<file path="src/rtl/agc_io_pkg.sv">
// Shared types and constants for the AGC serial I/O bank.
package agc_io_pkg;
  localparam int AGC_WORD_W = 15;
  localparam int FRAME_BITS = AGC_WORD_W + 2;

  typedef enum logic [2:0] {RX_IDLE, RX_START, RX_DATA, RX_STOP, RX_BREAK} rx_state_t;
  typedef enum logic [1:0] {TX_IDLE, TX_START, TX_DATA, TX_STOP} tx_state_t;

  // Status/clear register sits right after the input and output word slots.
  function automatic int status_sel(input int num_in, input int num_out);
    return num_in + num_out;
  endfunction
endpackage

</file>
<file path="src/rtl/agc_serial_rx.sv">
// One serial receiver: 2-flop synchroniser, mid-bit sampling FSM, word shifter.
module agc_serial_rx
  import agc_io_pkg::*;
#(
  parameter int WORD_W  = AGC_WORD_W,
  parameter int CLK_DIV = 4
) (
  input  logic              clock,
  input  logic              reset,
  input  logic              line,
  output logic [WORD_W-1:0] word,
  output logic              commit,
  output logic              error
);
  localparam int CW = $clog2(CLK_DIV);
  localparam int BW = $clog2(WORD_W);
  localparam logic [CW-1:0] LAST = CW'(CLK_DIV - 1);
  localparam logic [CW-1:0] HALF = CW'(CLK_DIV / 2 - 1);

  rx_state_t         st;
  logic [1:0]        sync;
  logic [CW-1:0]     cnt;
  logic [BW-1:0]     bits;
  logic [WORD_W-1:0] shreg;
  logic              ln, tick;

  assign ln   = sync[1];
  assign tick = cnt == LAST;

  always_ff @(posedge clock) begin
    if (reset) begin
      st    <= RX_IDLE;
      sync  <= 2'b11;
      cnt   <= '0;
      bits  <= '0;
      shreg <= '0;
    end else begin
      sync <= {sync[0], line};
      case (st)
        RX_IDLE: begin
          cnt <= '0;
          if (!ln) st <= RX_START;
        end
        // Half-bit wait lands every later sample in the middle of its bit.
        RX_START: begin
          cnt <= cnt + 1'b1;
          if (cnt == HALF) begin
            cnt  <= '0;
            bits <= '0;
            st   <= ln ? RX_IDLE : RX_DATA;
          end
        end
        RX_DATA: begin
          cnt <= tick ? '0 : cnt + 1'b1;
          if (tick) begin
            shreg <= {ln, shreg[WORD_W-1:1]};
            bits  <= bits + 1'b1;
            if (bits == BW'(WORD_W - 1)) st <= RX_STOP;
          end
        end
        RX_STOP: begin
          cnt <= tick ? '0 : cnt + 1'b1;
          if (tick) st <= ln ? RX_IDLE : RX_BREAK;
        end
        RX_BREAK: if (ln) st <= RX_IDLE;
        default:  st <= RX_IDLE;
      endcase
    end
  end

  assign word   = shreg;
  assign commit = (st == RX_STOP) && tick && ln;
  assign error  = (st == RX_STOP) && tick && !ln;
endmodule

</file>
<file path="src/rtl/agc_serial_io_bank.sv">
// Bank of serial receivers/transmitters behind the core's select/read/write port.
module agc_serial_io_bank
  import agc_io_pkg::*;
#(
  parameter int WORD_W  = AGC_WORD_W,
  parameter int NUM_IN  = 6,
  parameter int NUM_OUT = 4,
  parameter int SEL_W   = 5,
  parameter int CLK_DIV = 4
) (
  input  logic               clock,
  input  logic               reset,
  input  logic [SEL_W-1:0]   sel_read,
  output logic [WORD_W-1:0]  data_read,
  input  logic [SEL_W-1:0]   sel_write,
  input  logic               en_write,
  input  logic [WORD_W-1:0]  data_write,
  input  logic [NUM_IN-1:0]  ser_in,
  output logic [NUM_OUT-1:0] ser_out,
  output logic [NUM_IN-1:0]  rx_err,
  output logic [NUM_OUT-1:0] tx_busy
);
  localparam int STAT = status_sel(NUM_IN, NUM_OUT);
  localparam int CW   = $clog2(CLK_DIV);
  localparam int BW   = $clog2(WORD_W);
  localparam logic [CW-1:0] LAST = CW'(CLK_DIV - 1);

  logic [NUM_IN-1:0][WORD_W-1:0]  in_word, rx_word;
  logic [NUM_OUT-1:0][WORD_W-1:0] out_word;
  logic [NUM_IN-1:0]              rx_commit, rx_error, fresh;
  logic                           status_wr;

  assign status_wr = en_write && (sel_write == SEL_W'(STAT));

  for (genvar i = 0; i < NUM_IN; i++) begin : g_rx
    agc_serial_rx #(.WORD_W(WORD_W), .CLK_DIV(CLK_DIV)) u_rx (
      .clock  (clock),
      .reset  (reset),
      .line   (ser_in[i]),
      .word   (rx_word[i]),
      .commit (rx_commit[i]),
      .error  (rx_error[i])
    );
  end

  // A commit beats a read-clear, and a new error beats a status clear.
  always_ff @(posedge clock) begin
    if (reset) begin
      in_word <= '0;
      fresh   <= '0;
      rx_err  <= '0;
    end else begin
      for (int i = 0; i < NUM_IN; i++) begin
        if (rx_commit[i]) begin
          in_word[i] <= rx_word[i];
          fresh[i]   <= 1'b1;
        end else if (sel_read == SEL_W'(i)) begin
          fresh[i] <= 1'b0;
        end
        if (rx_error[i])                       rx_err[i] <= 1'b1;
        else if (status_wr && data_write[i])   rx_err[i] <= 1'b0;
      end
    end
  end

  always_comb begin
    data_read = '0;
    for (int i = 0; i < NUM_IN; i++)
      if (sel_read == SEL_W'(i)) data_read = in_word[i];
    for (int j = 0; j < NUM_OUT; j++)
      if (sel_read == SEL_W'(NUM_IN + j)) data_read = out_word[j];
    if (sel_read == SEL_W'(STAT)) data_read = WORD_W'(fresh);
  end

  for (genvar j = 0; j < NUM_OUT; j++) begin : g_tx
    tx_state_t         st;
    logic [CW-1:0]     cnt;
    logic [BW-1:0]     bits;
    logic [WORD_W-1:0] shreg, pend, word;
    logic              pend_vld, line, wr, tick;

    assign wr   = en_write && (sel_write == SEL_W'(NUM_IN + j));
    assign tick = cnt == LAST;

    always_ff @(posedge clock) begin
      if (reset) begin
        st       <= TX_IDLE;
        cnt      <= '0;
        bits     <= '0;
        shreg    <= '0;
        pend     <= '0;
        pend_vld <= 1'b0;
        word     <= '0;
        line     <= 1'b1;
      end else begin
        if (wr) word <= data_write;
        cnt <= (st == TX_IDLE || tick) ? '0 : cnt + 1'b1;
        case (st)
          TX_IDLE: if (wr) begin
            st    <= TX_START;
            line  <= 1'b0;
            shreg <= data_write;
          end
          TX_START: if (tick) begin
            st    <= TX_DATA;
            line  <= shreg[0];
            shreg <= shreg >> 1;
            bits  <= '0;
          end
          TX_DATA: if (tick) begin
            if (bits == BW'(WORD_W - 1)) begin
              st   <= TX_STOP;
              line <= 1'b1;
            end else begin
              line  <= shreg[0];
              shreg <= shreg >> 1;
              bits  <= bits + 1'b1;
            end
          end
          TX_STOP: if (tick) begin
            if (pend_vld) begin
              st       <= TX_START;
              line     <= 1'b0;
              shreg    <= pend;
              pend_vld <= 1'b0;
            end else if (wr) begin
              st    <= TX_START;
              line  <= 1'b0;
              shreg <= data_write;
            end else begin
              st <= TX_IDLE;
            end
          end
          default: st <= TX_IDLE;
        endcase
        // Busy writes park here; placed last so a write on the cycle the
        // pending word is launched re-arms the pending slot.
        if (wr && st != TX_IDLE && !(st == TX_STOP && tick && !pend_vld)) begin
          pend     <= data_write;
          pend_vld <= 1'b1;
        end
      end
    end

    assign out_word[j] = word;
    assign ser_out[j]  = line;
    assign tx_busy[j]  = (st != TX_IDLE) || pend_vld;
  end
endmodule
</file>
<file path="config.mk">
export PLATFORM = asap7
export DESIGN_NAME = agc_serial_io_bank
export DESIGN_NICKNAME = d
export VERILOG_FILES = /design/src/rtl/agc_io_pkg.sv /design/src/rtl/agc_serial_rx.sv /design/src/rtl/agc_serial_io_bank.sv
export SDC_FILE = /design/constraint.sdc
export NUM_CORES = 1
export LEC_CHECK = 0
export CORE_UTILIZATION = 35
export CORNER = WC
export CTS_BUF_LIST = BUFx16f_ASAP7_75t_R
export DETAILED_ROUTE_END_ITERATION = 12
export DONT_BUFFER_PORTS = 1
export PLACE_DENSITY = 0.55
export SYNTH_ARGS = -nofsm -noshare
export SYNTH_HDL_FRONTEND = slang
export SYNTH_HIERARCHICAL = 1
export SYNTH_MINIMUM_KEEP_SIZE = 0
export SYNTH_SLANG_ARGS = --single-unit
export TNS_END_PERCENT = 1
</file>
<file path="constraint.sdc">
# times in ps, capacitances in fF
create_clock -name clock -period 650 [get_ports clock]
set_input_delay 32.5 -clock clock [delete_from_list [all_inputs] [get_ports clock]]
set_output_delay 32.5 -clock clock [all_outputs]
set_load 1 [all_outputs]
</file>
==> results of run 1 <==
## cell usage after synthesis, types with 15 or more instances
cell	count
OR3x1	85
AND2x2	30
OA211x2	352
AOI21x1	18
OR2x2	36
OR4x1	34
OA21x2	56
OAI22x1	93
BUFx3	85
AND3x1	59
BUFx6f	15
OA222x2	50
DFFHQNx1	478
INVx1	239
AO21x1	70
OAI21x1	20
OA22x2	39
AOI211x1	15
NOR2x1	50
BUFx2	394
AND4x1	26
NAND2x1	357
## cells in the final DEF (no fill, tap or decap), drive strengths merged, types with 13 or more instances in the layout
cell type,Yosys,routed
OA22,39,39
AO21,70,70
OA222,50,50
OA211,352,352
AND4,26,26
NOR2,56,56
OAI22,93,93
OR3,86,86
OA21,56,56
OR4,40,40
AND3,59,59
INV,239,257
NAND2,357,357
AOI21,18,18
OAI21,20,20
DFFHQN,478,478
OR2,36,36
OR5,13,13
AOI211,15,15
BUF,502,113
AND2,30,30
## registers in the layout (all words and copies together), names as in the netlist
signal / flops
g_tx.cnt: 8
g_rx.u_rx/word: 90
g_tx.st: 8
g_tx.shreg: 60
g_rx.u_rx/sync: 12
g_tx.line: 4
g_tx.pend_vld: 4
g_rx.u_rx/st: 18
g_tx.word: 60
g_rx.u_rx/bits: 24
g_tx.pend: 60
g_rx.u_rx/cnt: 12
in_word: 90
fresh: 6
g_tx.bits: 16
rx_err: 6
## through the flow
step	instance area (um2)	cells	utilization	worst slack (ps)
finish	333.6	2601	0.3383	129.7
global route	333.6	2601	0.3383	115.1
CTS	333.6	2601	0.3383	131.4
detailed placement	317.9	2492	0.3224	142.4
global placement	317.9	2492	0.3224	155.8
floorplan	347.6	2680	-	220.9
## power groups by stage
stage / logic [uW] / clock network [uW] / registers (uW)
after floorplan: 76.0 / 0 / 727
after global placement: 62.7 / 0 / 733
after detailed placement: 63.5 / 0 / 734
after CTS: 75.6 / 509 / 711
after global routing: 79.1 / 529 / 710
final: 75.4 / 502 / 711
## per-layer routing
| metal | vias to the layer above | GRT usage |
|---|---|---|
| M6 | 0 | 0 |
| M3 | 1057 | 0.1576 |
| M4 | 96 | 0.01514 |
| M1 | 8299 | - |
| M2 | 12440 | 0.1896 |
| M5 | 0 | 0.008439 |
| M7 | - | 0 |
## critical path, cell delays in order, from the launching register on
cell and delay [ps]:
DFFHQNx1 129, OR3x1 127, NAND3x1 58, AO21x1 86, BUFx3 74, OAI22x1 28
## path summary, 6_finish.rpt
check	startpoint	endpoint	slack, ps
worst max-delay path	g_tx[3].st[0]	g_tx[3].shreg[9]	130
worst min-delay path	data_write[4]	g_tx[1].word[4]	4
worst max register to register	g_tx[3].st[0]	g_tx[3].shreg[9]	130
worst min register to register	g_rx[5].u_rx/sync[0]	g_rx[5].u_rx/sync[1]	67
## cell families (layout without fill, tap and decap cells)
logic type / Yosys count / in the layout / share of synthesized area
and+or+nand+nor: 712 / 712 / 0.1855
buffers and inverters: 741 / 371 / 0.1456
DFF: 478 / 478 / 0.4010
xor gates and xnor gates: 12 / 12 / 0.005537
AOI/OAI and AO/OA: 737 / 737 / 0.2624
## what timing repair did
item / 4_1_cts / 5_1_grt
setup buffers: 0 / 0
endpoints found under the hold margin: 230 / 0
hold buffers: 60 / 0
## cell type report
type,instances,area (um2),area share
Clock buffer,30,9.623,0.02885
Clock inverter,19,1.560,0.004677
Inverter,239,10.59,0.03173
Multi-Input combinational cell,1461,157.6,0.4725
Sequential cell,478,139.4,0.4179
Tap cell,291,8.486,0.02544
Timing Repair Buffer,83,6.313,0.01893
==> out/results.env, run 1 <==
OUTCOME='complete, no violations'
DP_HPWL_MM=4.885
IOPINCOUNT=63
SETUP_VIOL=0
POWER.DENSITY_CELL_AREA_nW_PER_UM2=3862
WORSTSETUPPATHTYPE='reg -> reg'
GRT_PASS1_WL_MM=11.03
SLEW-LIMIT-HEADROOM=0.09608
YS_ASYNC_SR_FRACTION=0
MIN_DELAY_PATH_DEPTH=2
POWER_FRAC_COMB=0.059
SYNTHESIS.AREA_PER_INSTANCE_UM2=0.1297
WL_M4_UM=537
NUM-FILL-CELLS=4302
M2WIRELENGTH_MM=3.099
NETLIST-CELL-TYPE-COUNT=38
SYNTH.YOSYS.SEQ_AREA_SHARE=0.4010
POWER_SWITCHING_SHARE=0.2354
CRITPATHMAXFANOUT=18
FINALMAXSLEWVIOLATIONS=0
WORST-ENDPOINT-REQUIRED_PS=747
VDD_IR_DROP_MAX_mV=2.323
SYNTHTOLAYOUTAREAGROWTH_PCT=-4.035
TOTALWIRELENGTH_MM=7.429
PIN_COUNT_OF_THE_BIGGEST_NET_ENTERING_GLOBAL_ROUTING=118
FF2FF_PATH_DEPTH=5
SYNTH-MAIN-FF-CELL='DFFHQNx1'
ROOT_BUFFER='BUFx16f'
CLOCK_TREE.BUFFER_DEPTH=3
FINALCLOCKSKEW_PS=11.55
DRT_ITER0_DRC=654
TOTALPOWERFINAL_uW=1288
CP-START-KIND='register'
GLOBALROUTEOVERFLOWTOTAL=0
CTS_BUFFERS=27
CLKLATENCYLATEPIN_PS=114
MIN_PERIOD_PS=520.3
WORST-ENDPOINT-ARRIVAL_PS=617
P_LEAK_uW=4.431
DETAILROUTE.VIA_COUNT=21890
PORTBUFFERS=0
WORST_HOLD_MARGIN_PS=3.650
FP.COREAREA_UM2=986.0
REMAINING_DRC_ERRORS=0
POWER.SWITCHING_uW=303.3
HTREE_NUM_LEVELS=1
DIE_AREA_UM2=1123
POST-SYNTH-TOP-AREA-FRACTION=0.4010
GLOBALPLACE.CONGESTION=0.5695
COUNT_OF_ANTENNA_VIOLATING_NETS_LEFT_AFTER_DETAILED_ROUTING=0
FINAL.PERIOD_UTILIZATION=0.8004
PATH_CLK_SLEW_PS=26
DIE_X_UM=33.51
FINALHOLDVIOLCOUNT=0
YS_FF_LATCH=478
POWER.SHARE.CLOCK=0.390
POWER.INTERNAL_uW=980.5
FIN_NETS=2324
MAX_FREQ_GHz=1.922
RSZ_0062_RAISED_AFTER_GLOBAL_ROUTING='false'
MAX_CAP_VIOL_COUNT=0
DR_WL_M3_MM=3.681
FLOORPLAN.DIE.HEIGHT_UM=33.51
GRTUSAGETOTAL=0.07654
CTS_SINKS=478
WL_PER_CELL_UM=2.856
ROUTE.DETAILED.VIAS_PER_INST=8.415
ROWS=116
INITIAL_CORE_UTILIZATION=0.3525
DRIVE_ABOVE_1_SHARE=0.3143
NETLIST_INSTANCES=2680
POST_SYNTH_INSTANCE_AREA_UM2=347.6
CTS_TREE='built'
KIND_OF_END_POINT_OF_THE_CRITICAL_PATH='register'
NUMBER_OF_GLOBAL_ROUTE_VIAS_BEFORE_REPAIR=19150
FIRSTDRTPASSITERS=4
SUM_NEG_SETUP_SLACK_PS=0
YOSYS_WARNINGS=38
ANTENNADIODECOUNT=0
POSTSYNTHNETCOUNT=2714
YS_TOP_CELLS_BY_AREA='DFFHQNx1, OA211x2, NAND2x1'
DR.MAX_LAYER_USED='M5'
ACTUAL_TRANSITION_AT_THE_WORST_MAX_TRANSITION_PIN_PS=289.3
SYNTH.LARGEST_AREA_CELL='DFFHQNx1'
SEQUENTIALPOWERSHARE=0.552
HOLD_CLASS='in -> reg'
(Power assumes the default switching activity.)
==> inputs of run 2 (changes only) <==
==> constraint.sdc (replaced) <==
# times in ps, capacitances in fF
create_clock -name clock -period 489 [get_ports clock]
set_input_delay 24.45 -clock clock [delete_from_list [all_inputs] [get_ports clock]]
set_output_delay 24.45 -clock clock [all_outputs]
set_load 1 [all_outputs]
==> run 2 against run 1 <==
Compared with the run above: sequential share of layout area shrank 1.0 points; critical endpoint is now g_tx[0].pend[11]; via count is essentially flat; setup slack lost 110 ps; fmax grew 11%; total power grew 40%; hold slack gained 5.9 ps.
==> out/results.env, run 2 (synthesis results as in run 1) <==
GLOBALROUTEOVERFLOWTOTAL=0  # unchanged
OUTCOME='complete, no violations'  # unchanged
MIN_PERIOD_PS=469.8  # was 520.3 ps
WORST-ENDPOINT-ARRIVAL_PS=564  # was 617 ps
ACTUAL_TRANSITION_AT_THE_WORST_MAX_TRANSITION_PIN_PS=236.5  # was 289.3 ps
POWER_FRAC_COMB=0.062  # was 0.059
LARGESTREGISTERS='g_rx.u_rx/word: 90 flops, in_word: 90 flops'  # unchanged
FIRSTDRTPASSITERS=4  # unchanged
FINAL.PERIOD_UTILIZATION=0.9608  # was 0.8004
POWER.SWITCHING_uW=436.6  # was 303.3 uW
M2WIRELENGTH_MM=3.114  # was 3.099 mm
SYNTHTOLAYOUTAREAGROWTH_PCT=-1.682  # was -4.035%
DR_WL_M3_MM=3.589  # was 3.681 mm
POWER.SHARE.CLOCK=0.418  # was 0.390
KIND_OF_END_POINT_OF_THE_CRITICAL_PATH='register'  # unchanged
FINALMAXSLEWVIOLATIONS=0  # unchanged
PATH_CLK_SLEW_PS=24  # was 26 ps
TIMING.HOLD.WORST.START='sel_write[4]'  # was data_write[4]
SUM_NEG_SETUP_SLACK_PS=0  # unchanged
DIE_AREA_UM2=1123  # unchanged
TOTALWIRELENGTH_MM=7.341  # was 7.429 mm
FP.COREAREA_UM2=986.0  # unchanged
FINALHOLDVIOLCOUNT=0  # unchanged
CRITPATHMAXFANOUT=30  # was 18
SEQUENTIALPOWERSHARE=0.520  # was 0.552
POWER_SWITCHING_SHARE=0.2422  # was 0.2354
MAX_FREQ_GHz=2.128  # was 1.922 GHz
WORST_PATH_MAX_DELAY_CELL='DFFHQNx1'  # unchanged
CLOCK_TREE.BUFFER_DEPTH=3  # unchanged
PIN_COUNT_OF_THE_BIGGEST_NET_ENTERING_GLOBAL_ROUTING=68  # was 118
VDD_IR_DROP_MAX_mV=2.716  # was 2.323 mV
CTS_SINKS=478  # unchanged
NUMBER_OF_GLOBAL_ROUTE_VIAS_BEFORE_REPAIR=19570  # was 19150
REMAINING_DRC_ERRORS=0  # unchanged
COUNT_OF_ANTENNA_VIOLATING_NETS_LEFT_AFTER_DETAILED_ROUTING=0  # unchanged
ROUTE.DETAILED.VIAS_PER_INST=8.202  # was 8.415
HOLD_CLASS='in -> reg'  # unchanged
WORSTSETUPPATHTYPE='reg -> reg'  # unchanged
ROWS=116  # unchanged
P_LEAK_uW=4.605  # was 4.431 uW
SETUP_VIOL=0  # unchanged
GRTUSAGETOTAL=0.07591  # was 0.07654
FINAL_AREA_UM2=341.8  # was 333.6 um2
INITIAL_CORE_UTILIZATION=0.3525  # unchanged
WORST_HOLD_MARGIN_PS=9.515  # was 3.650 ps
WORST-ENDPOINT-REQUIRED_PS=583  # was 747 ps
CLKLATENCYLATEPIN_PS=120  # was 114 ps
DRT_ITER0_DRC=606  # was 654
DIE_X_UM=33.51  # unchanged
GRT_PASS1_WL_MM=11.00  # was 11.03 mm
ANTENNADIODECOUNT=0  # unchanged
WL_M4_UM=495  # was 537 um
TOP_FAMILY_BY_DELAY_ON_CRITICAL_PATH='simple AND/OR/NAND/NOR gates'  # unchanged
DP_HPWL_MM=4.990  # was 4.885 mm
UTILIZATION=0.3466  # was 0.3383
FLOORPLAN.DIE.HEIGHT_UM=33.51  # unchanged
LAYOUT_COMMONEST_CELL='DFFHQNx1'  # unchanged
CTS_TREE='built'  # unchanged
PORTBUFFERS=0  # unchanged
POWER.DENSITY_CELL_AREA_nW_PER_UM2=5276  # was 3862 nW/um2
NUM-FILL-CELLS=4417  # was 4302
FIN_NETS=2391  # was 2324
MAX_CAP_VIOL_COUNT=0  # unchanged
CTS_BUFFERS=29  # was 27
HTREE_NUM_LEVELS=1  # unchanged
ROOT_BUFFER='BUFx16f'  # unchanged
RSZ_0062_RAISED_AFTER_GLOBAL_ROUTING='false'  # unchanged
RR_STARTPOINT='g_tx[0].st[0]'  # was g_tx[3].st[0]
DETAILROUTE.VIA_COUNT=21910  # was 21890
PLACEMENT.CELL_AREA_UM2=322.1  # was 317.9 um2
TIMING.CRITICAL_PATH.BUF_INV=2  # was 1
GLOBALPLACE.CONGESTION=0.5718  # was 0.5695
FINALCLOCKSKEW_PS=17.64  # was 11.55 ps
DRIVE_ABOVE_1_SHARE=0.3357  # was 0.3143
CP-START-KIND='register'  # unchanged
CTS_SETUP_BUFFERS=0  # unchanged
SLOWEST_DELAY_PS=121  # was 129 ps
SLEW-LIMIT-HEADROOM=0.2610  # was 0.09608
CRIT_START='g_tx[0].st[0]'  # was g_tx[3].st[0]
POWER.INTERNAL_uW=1362  # was 980.5 uW
WL_PER_CELL_UM=2.748  # was 2.856 um
FINAL_CELL_MIX='DFFHQNx1, NAND2x1, OA211x2'  # unchanged
CP_CELL_SEQUENCE='NOR2x1, AND3x1, OR4x1, BUFx3, NAND2x1, OA211x2, BUFx2'  # was OR3x1, NAND3x1, AO21x1, BUFx3, OAI22x1
IOPINCOUNT=63  # unchanged
-- run 2: cell types whose count changed in the layout (fill, tap and decap cells not counted), moves of 4 or more --
| cell | before | now |
|---|---|---|
| BUFx16f | 30 | 34 |
| BUFx2 | 77 | 119 |
| BUFx3 | 2 | 17 |
| BUFx6f | 0 | 8 |
| INVx2 | 18 | 9 |
| INVx6 | 0 | 5 |
-- run 2: routing by layer --
metal	vias up	part of all wire	track usage
M5	2	0.019	0.009756
M1	8436	-	-
M3	976	0.49	0.1555
M2	12380	0.42	0.1892
M4	118	0.067	0.01343
M6	0	0	0
M7	-	0	0
-- run 2: area by class of cell --
type                       instances  area, um2  area share
clock buffer                      34      10.91     0.03191
clock inverter                    20      2.901    0.008490
inverter                         239      10.59     0.03097
multi-input combinational       1461      157.6      0.4612
sequential                       478      139.4      0.4079
tap                              291      8.486     0.02483
timing repair buffer             148      11.85     0.03468
-- run 2: repair_timing --
item | 4_1_cts | 5_1_grt
endpoints found under the hold margin | 260 | 0
endpoints found under the setup margin | 0 | 3
hold buffers | 78 | 0
-- run 2: metrics by stage --
stage	cells	setup WS, ps	power [uW]
finish	2671	19.17	1803
global route	2671	1.844	1846
CTS	2671	12.67	1812
detailed placement	2539	36.59	1063
global placement	2539	41.11	1062
floorplan	2680	59.93	1065
-- run 2: worst paths after layout --
check | to | slack (ps) | cells after the start
worst max-delay path | g_tx[0].pend[11] | 19 | 7
worst min-delay path | g_tx[1].st[0] | 10 | 3
worst max register to register | g_tx[0].pend[11] | 19 | 7
worst min register to register | g_rx[0].u_rx/sync[1] | 58 | 1
-- run 2: worst min-delay path, cell delays in order --
cell and delay, ps:
OR5x1 51, AO21x1 43, AOI221x1 21
-- run 2: power by group through the flow --
stage          Sequential, uW  Combinational, uW  Clock (uW)
2_1_floorplan             965               99.7           0
3_3_place_gp              968               93.8           0
3_5_place_dp              968               95.2           0
4_1_cts                   937                112         762
5_1_grt                   937                119         791
6_report                  937                112         754
==> inputs of run 3 (changes only) <==
--- a/config.mk
+++ b/config.mk
@@ -10,7 +10,9 @@
 export CTS_BUF_LIST = BUFx16f_ASAP7_75t_R
 export DETAILED_ROUTE_END_ITERATION = 12
 export DONT_BUFFER_PORTS = 1
+export MAX_ROUTING_LAYER = M5
 export PLACE_DENSITY = 0.55
+export SETUP_SLACK_MARGIN = 20.0
 export SYNTH_ARGS = -nofsm -noshare
 export SYNTH_HDL_FRONTEND = slang
 export SYNTH_HIERARCHICAL = 1
==> run 3 against run 2 <==
Compared with the run above: register-to-register slack improved by 8 ps; design area fell by 0.83%; die area did not move; first-iteration DRC count rose by 48%; cell count fell by 0.45%; setup slack improved by 7.6 ps; clock power fell by 9.8%; flip-flop and latch count did not move; critical path depth did not move; utilization fell by 0.29 points; routed wire length rose by 0.72%; combinational power barely moved.
==> out/results.env, run 3 (synthesis results as in run 1) <==
KIND_OF_END_POINT_OF_THE_CRITICAL_PATH='register'  # unchanged
SLEW-LIMIT-HEADROOM=0.2733  # was 0.2610
FINALHOLDVIOLCOUNT=0  # unchanged
POWER_SWITCHING_SHARE=0.2348  # was 0.2422
WORST-ENDPOINT-REQUIRED_PS=588  # was 583 ps
P_LEAK_uW=4.549  # was 4.605 uW
GLOBALPLACE.CONGESTION=0.6275  # was 0.5718
FIRSTDRTPASSITERS=6  # was 4
GRTUSAGETOTAL=0.09958  # was 0.07591
VDD_IR_DROP_MAX_mV=2.679  # was 2.716 mV
FINAL.PERIOD_UTILIZATION=0.9453  # was 0.9608
NUM-FILL-CELLS=4438  # was 4417
COMBINED_AREA_OF_THE_MULTI_INPUT_LOGIC_CELLS_UM2=157.6  # unchanged
SETUP_VIOL=0  # unchanged
MIN_PERIOD_PS=462.3  # was 469.8 ps
POWER_FRAC_COMB=0.065  # was 0.062
COUNT_OF_ANTENNA_VIOLATING_NETS_LEFT_AFTER_DETAILED_ROUTING=0  # unchanged
FIN_NETS=2382  # was 2391
FLOORPLAN.DIE.HEIGHT_UM=33.51  # unchanged
WORST_PATH_MAX_DELAY_CELL='DFFHQNx1'  # unchanged
HTREE_NUM_LEVELS=1  # unchanged
CLKLATENCYLATEPIN_PS=116  # was 120 ps
DP_HPWL_MM=4.990  # about the same
FINALCLOCKSKEW_PS=14.87  # was 17.64 ps
ROOT_BUFFER='BUFx16f'  # unchanged
CRITPATHMAXFANOUT=30  # unchanged
CP-START-KIND='register'  # unchanged
SLOWEST_DELAY_PS=121  # about the same
NUMBER_OF_GLOBAL_ROUTE_VIAS_BEFORE_REPAIR=19360  # was 19570
CTS_TREE='built'  # unchanged
ROWS=116  # unchanged
SYNTHTOLAYOUTAREAGROWTH_PCT=-2.500  # was -1.682%
GRT_PASS1_WL_MM=11.04  # was 11.00 mm
DRT_ITER0_DRC=898  # was 606
POWER.INTERNAL_uW=1319  # was 1362 uW
IOPINCOUNT=63  # unchanged
INITIAL_CORE_UTILIZATION=0.3525  # unchanged
FF2FF_PATH_DEPTH=7  # unchanged
WL_PER_CELL_UM=2.781  # was 2.748 um
ROUTE.DETAILED.VIAS_PER_INST=8.235  # was 8.202
FINAL_CELL_MIX='DFFHQNx1, NAND2x1, OA211x2'  # unchanged
POWER.SHARE.CLOCK=0.393  # was 0.418
FP.COREAREA_UM2=986.0  # unchanged
TIMING.CRITICAL_PATH.BUF_INV=2  # unchanged
FINALMAXSLEWVIOLATIONS=0  # unchanged
CTS_SINKS=478  # unchanged
PLACED_CELL_COUNT=2539  # unchanged
SUM_NEG_SETUP_SLACK_PS=0  # unchanged
OUTCOME='complete, no violations'  # unchanged
REMAINING_DRC_ERRORS=0  # unchanged
GLOBALROUTEOVERFLOWTOTAL=0  # unchanged
SEQUENTIALPOWERSHARE=0.542  # was 0.520
MIN_DELAY_PATH_DEPTH=3  # unchanged
PATH_CLK_SLEW_PS=24  # about the same
MAX_CAP_VIOL_COUNT=0  # unchanged
TOP_FAMILY_BY_DELAY_ON_CRITICAL_PATH='simple AND/OR/NAND/NOR gates'  # unchanged
DRIVE_ABOVE_1_SHARE=0.3302  # was 0.3357
POWER.SWITCHING_uW=406.2  # was 436.6 uW
ACTUAL_TRANSITION_AT_THE_WORST_MAX_TRANSITION_PIN_PS=232.6  # was 236.5 ps
HOLD_CLASS='in -> reg'  # unchanged
LAYOUT_COMMONEST_CELL='DFFHQNx1'  # unchanged
WORST-ENDPOINT-ARRIVAL_PS=561  # was 564 ps
CTS_BUFFERS=27  # was 29
PIN_COUNT_OF_THE_BIGGEST_NET_ENTERING_GLOBAL_ROUTING=68  # unchanged
LARGESTREGISTERS='g_rx.u_rx/word: 90 flops, in_word: 90 flops'  # unchanged
ANTENNADIODECOUNT=0  # unchanged
POST_LAYOUT_NONFILLER_INSTANCES=2659  # was 2671
PORTBUFFERS=0  # unchanged
TOTALWIRELENGTH_MM=7.394  # was 7.341 mm
MAX_FREQ_GHz=2.163  # was 2.128 GHz
CP_CELL_SEQUENCE='NOR2x1, AND3x1, OR4x1, BUFx3, NAND2x1, OA211x2, BUFx2'  # unchanged
DETAILROUTE.VIA_COUNT=21900  # was 21910
DIE_AREA_UM2=1123  # unchanged
RSZ_0062_RAISED_AFTER_GLOBAL_ROUTING='true'  # was false
POWER.DENSITY_CELL_AREA_nW_PER_UM2=5104  # was 5276 nW/um2
SEQCELLAREA_UM2=139.4  # about the same
DIE_X_UM=33.51  # unchanged
CLOCK_TREE.BUFFER_DEPTH=3  # unchanged
TIMING.CRITICAL_PATH.DEPTH=7  # unchanged
WORSTSETUPPATHTYPE='reg -> reg'  # unchanged
run 3: final timing paths:
path                             start                    to  slack [ps]
hold / removal            sel_write[3]         g_tx[1].st[0]          11
hold reg to reg   g_rx[0].u_rx/sync[0]  g_rx[0].u_rx/sync[1]          63
setup reg to reg         g_tx[0].st[0]       g_tx[0].pend[6]          27
setup / recovery         g_tx[0].st[0]       g_tx[0].pend[6]          27
run 3: what timing repair did:
| item | CTS | global route |
|---|---|---|
| setup buffers | 1 | 0 |
| setup endpoints to repair | 1 | 41 |
| hold buffers | 70 | 0 |
| endpoints found under the hold margin | 255 | 0 |
| cloned | 0 | 0 |
run 3: metal layers:
metal,wire length (um),GRT usage
M2,3146,0.1910
M3,3640,0.1575
M4,484,0.01257
M5,123,0.009008
M6,0,-
M7,0,-
run 3: cell type report:
type                       count  area share
timing repair buffer         141     0.03347
multi-input combinational   1461      0.4651
tap                          291     0.02504
sequential                   478      0.4113
clock inverter                18    0.004517
clock buffer                  31     0.02934
inverter                     239     0.03128
run 3: power groups by stage:
| stage | Sequential (uW) | Clock [uW] | Combinational, uW |
|---|---|---|---|
| 6_report | 937 | 680 | 113 |
| 5_1_grt | 937 | 718 | 119 |
| 4_1_cts | 937 | 691 | 113 |
| 3_5_place_dp | 968 | 0 | 95.3 |
| 3_3_place_gp | 968 | 0 | 93.7 |
| 2_1_floorplan | 965 | 0 | 99.7 |
run 3: stage by stage:
stage	setup slack [ps]	hold WS, ps	total power [uW]	area [um2]	utilization
final	26.73	10.53	1730	338.9	0.3437
after global routing	8.992	5.699	1773	338.9	0.3437
after CTS	24.47	1.420	1741	338.9	0.3437
after detailed placement	39.19	32.80	1063	322.1	0.3267
after global placement	40.99	32.80	1062	322.1	0.3267
after floorplan	59.93	40.81	1065	347.6	-
run 3: worst reg2reg max path, delay by kind of cell (launching register included):
family | cells | stage delay [ps]
compound gates | 1 | 43
buf+inv | 2 | 92
flops | 1 | 121
simple gates | 4 | 194
